$ cat src/rtl/gray_4bits.sv
// Free-running 4-bit Gray-code counter.
// A binary counter advances each clock; the output register holds the
// Gray encoding of the same next value, so both stay in step every cycle.
module gray_4bits (
  input  logic       clk,
  input  logic       reset,    // synchronous, active-low
  output logic [3:0] gray_out
);

  logic [3:0] bin_q, bin_d;
  logic [3:0] gray_q, gray_d;

  // Next-state: increment (wraps mod 16) and encode the incremented value.
  always_comb begin
    bin_d  = bin_q + 4'd1;
    gray_d = bin_d ^ (bin_d >> 1);
    if (!reset) begin
      bin_d  = 4'd0;
      gray_d = 4'd0;
    end
  end

  // State registers; reset is folded into the next-state logic above.
  always_ff @(posedge clk) begin
    bin_q  <= bin_d;
    gray_q <= gray_d;
  end

  assign gray_out = gray_q;

endmodule

$ cat config.mk
export PLATFORM = asap7
export DESIGN_NAME = gray_4bits
export DESIGN_NICKNAME = d
export VERILOG_FILES = /design/src/rtl/gray_4bits.sv
export SDC_FILE = /design/constraint.sdc
export NUM_CORES = 1
export LEC_CHECK = 0
export BUFFER_PORTS_ARGS = -buffer_cell BUFx4_ASAP7_75t_R
export CORE_AREA = 1 1 5.1 5.3
export CORNER = TC
export CTS_CLUSTER_SIZE = 30
export DETAILED_ROUTE_END_ITERATION = 8
export DIE_AREA = 0 0 6.1 6.3
export GPL_ROUTABILITY_DRIVEN = 0
export SYNTH_ARGS = -nofsm -noshare
export SYNTH_HDL_FRONTEND = slang
export SYNTH_SLANG_ARGS = --single-unit
$ cat constraint.sdc
# times in ps, capacitances in fF
create_clock -name clk -period 210 [get_ports clk]
set_clock_uncertainty 5 [all_clocks]
set_input_delay 10.5 -clock clk [delete_from_list [all_inputs] [get_ports clk]]
set_output_delay 10.5 -clock clk [all_outputs]
set_load 2 [all_outputs]
==> metrics.yaml <==
clock_sinks: 7
seq_area_frac_synth_pct: 52.0
cp-end-kind: "flip-flop"
grt_pass1_vias: 195
yosys_register_bits: 7
gr-total-overflow: 0
m4WireLength_um: 7
port_buffers: 5
wl_m3_um: 17
relSlewSlack_pct: 84.1
ctsResizeCount: 0
syn_to_final_growth_pct: 42.8
leakage_uw: 0.00469
fin_ws_ps: 47.3
ant_nets: 0
drive_above_1_share_pct: 57.1
powerDensity_nw_per_um2: 16500
coreArea_um2: 16.4
cts-htree-levels: 1
hold_slack_ps: 13.6
cts_buffers: 3
synth_cell_types: 13
grt_max_degree: 8
worst_pin_slew_ps: 50.8
antenna_cells: 0
wl_um: 43
drv_slew: 0
die_w_um: 6.10
crit_type: "reg2reg"
crit_arrival_ps: 193
hold_buffers: 1
synth_cells: 26
syn_nets: 28
cts_tree: "done"
finalCritPeriodShare_pct: 77.5
cp_max_fo: 5
post-dp-hpwl_um: 36.1
clk_pin_slew_ps: 14
timing.fmax_mhz: 6150
max-clock-path-buffers: 2
avgSynthCellArea_um2: 0.151
cts_root_buffer: "BUFx2"
fin_crit_ps: 163
r2r_slack_ps: 47
vias: 197
fin_nets: 38
syn_area_um2: 3.92
dr.first_iter.drc_count: 4
cts_setup_buffers: 0
insertion_delay_ps: 37
vias_per_cell: 3.03
wl_per_cell_um: 0.662
hp-class: "in2reg"
m2Wirelength_um: 13
fin_setup_tns_ps: 0
grt_pass1_wl_um: 75
post-route-drc-count: 0
ir_drop_uv: 4580
rsz0062_at_grt: "no"
ios: 6
status: "finished clean"
rows: 15
setup_viol: 0
grt_usage_pct: 1.81
cp.required_ps: 240
place_ws_ps: 46.0
die_h_um: 6.30
yosysWarnings: 1
first_pass_iters: 4
hold_violations: 0
initial_core_util_pct: 23.9
start_kind: "flip-flop"
die-area_um2: 38.4
max_cap_viol_count: 0
==> worst max-delay path: stages (launching register included) <==
cell      delay (ps)
DFFHQNx1          68
OR3x1             43
XNOR2x1           25
AND2x4            19
==> sequential cells by signal, summed over array words and instances (netlist names) <==
name      flops
gray_out      4
bin_q         3
==> cells in the mapped netlist <==
cell type	count	area share [%]
AND3x1	1	2.2
OAI21x1	1	3.0
AND2x2	5	11
DFFHQNx1	7	52
NAND2x1	1	2.2
XOR2x2	1	4.1
INVx1	3	3.3
BUFx2	1	1.9
XNOR2x1	1	4.5
INVx2	1	1.5
AND2x4	1	3.7
XNOR2x2	2	8.2
OR3x1	1	2.2
==> per-layer routing <==
layer,GRT usage (%),up-vias,share of wire [%]
M5,1.85,0,7.0
M4,2.18,5,16
M7,0,-,0
M3,2.52,13,40
M1,-,92,-
M6,0,0,0
M2,2.77,87,30
==> metrics by stage <==
stage,power (uW),instance area (um2),instances,util [%]
CTS,93.7,5.60,65,34.1
floorplan,56.4,3.92,26,-
detailed placement,60.7,5.23,60,31.9
global route,96.2,5.60,65,34.1
global placement,60.6,5.23,60,31.9
finish,92.7,5.60,65,34.1
==> layout by cell type (no fill, tap or decap) <==
cell type | netlist | final
AND2x2 | 5 | 5
AND2x4 | 1 | 1
AND3x1 | 1 | 1
BUFx2 | 1 | 5
BUFx4 | 0 | 5
DFFHQNx1 | 7 | 7
INVx1 | 3 | 3
INVx2 | 1 | 1
NAND2x1 | 1 | 1
OAI21x1 | 1 | 1
OR3x1 | 1 | 1
XNOR2x1 | 1 | 1
XNOR2x2 | 2 | 2
XOR2x2 | 1 | 1
==> worst paths after layout <==
path	start	to	cells past startpoint
worst min register to register	bin_q[1]$_SDFF_PN0_	gray_out[0]$_SDFF_PN0_	1
worst max register to register	bin_q[0]$_SDFF_PN0_	gray_out[3]$_SDFF_PN0_	3
worst min-delay path	reset	bin_q[2]$_SDFF_PN0_	3
worst max-delay path	bin_q[0]$_SDFF_PN0_	gray_out[3]$_SDFF_PN0_	3
==> report_power, final <==
part	switching, uW	internal (uW)
combinational	4.40	9.10
sequential	2.55	43.6
clock	13.9	19.1
==> kinds of logic (layout without fill, tap and decap cells) <==
group	count (synthesis)	count (layout)	synth area share [%]
buf+inv	5	14	6.69
compound gates	1	1	2.97
flops	7	7	52.0
simple gates	9	9	21.6
xor+xnor	4	4	16.7
==> cell type report <==
| cell class | instances | area, um2 |
|---|---|---|
| clock buffers | 4 | 0.292 |
| fillers | 75 | 10.8 |
| inverters | 4 | 0.190 |
| multi-input cells | 14 | 1.62 |
| flip-flops and latches | 7 | 2.04 |
| well taps | 30 | 0.875 |
| repair buffers | 6 | 0.583 |
(Power assumes the default switching activity.)
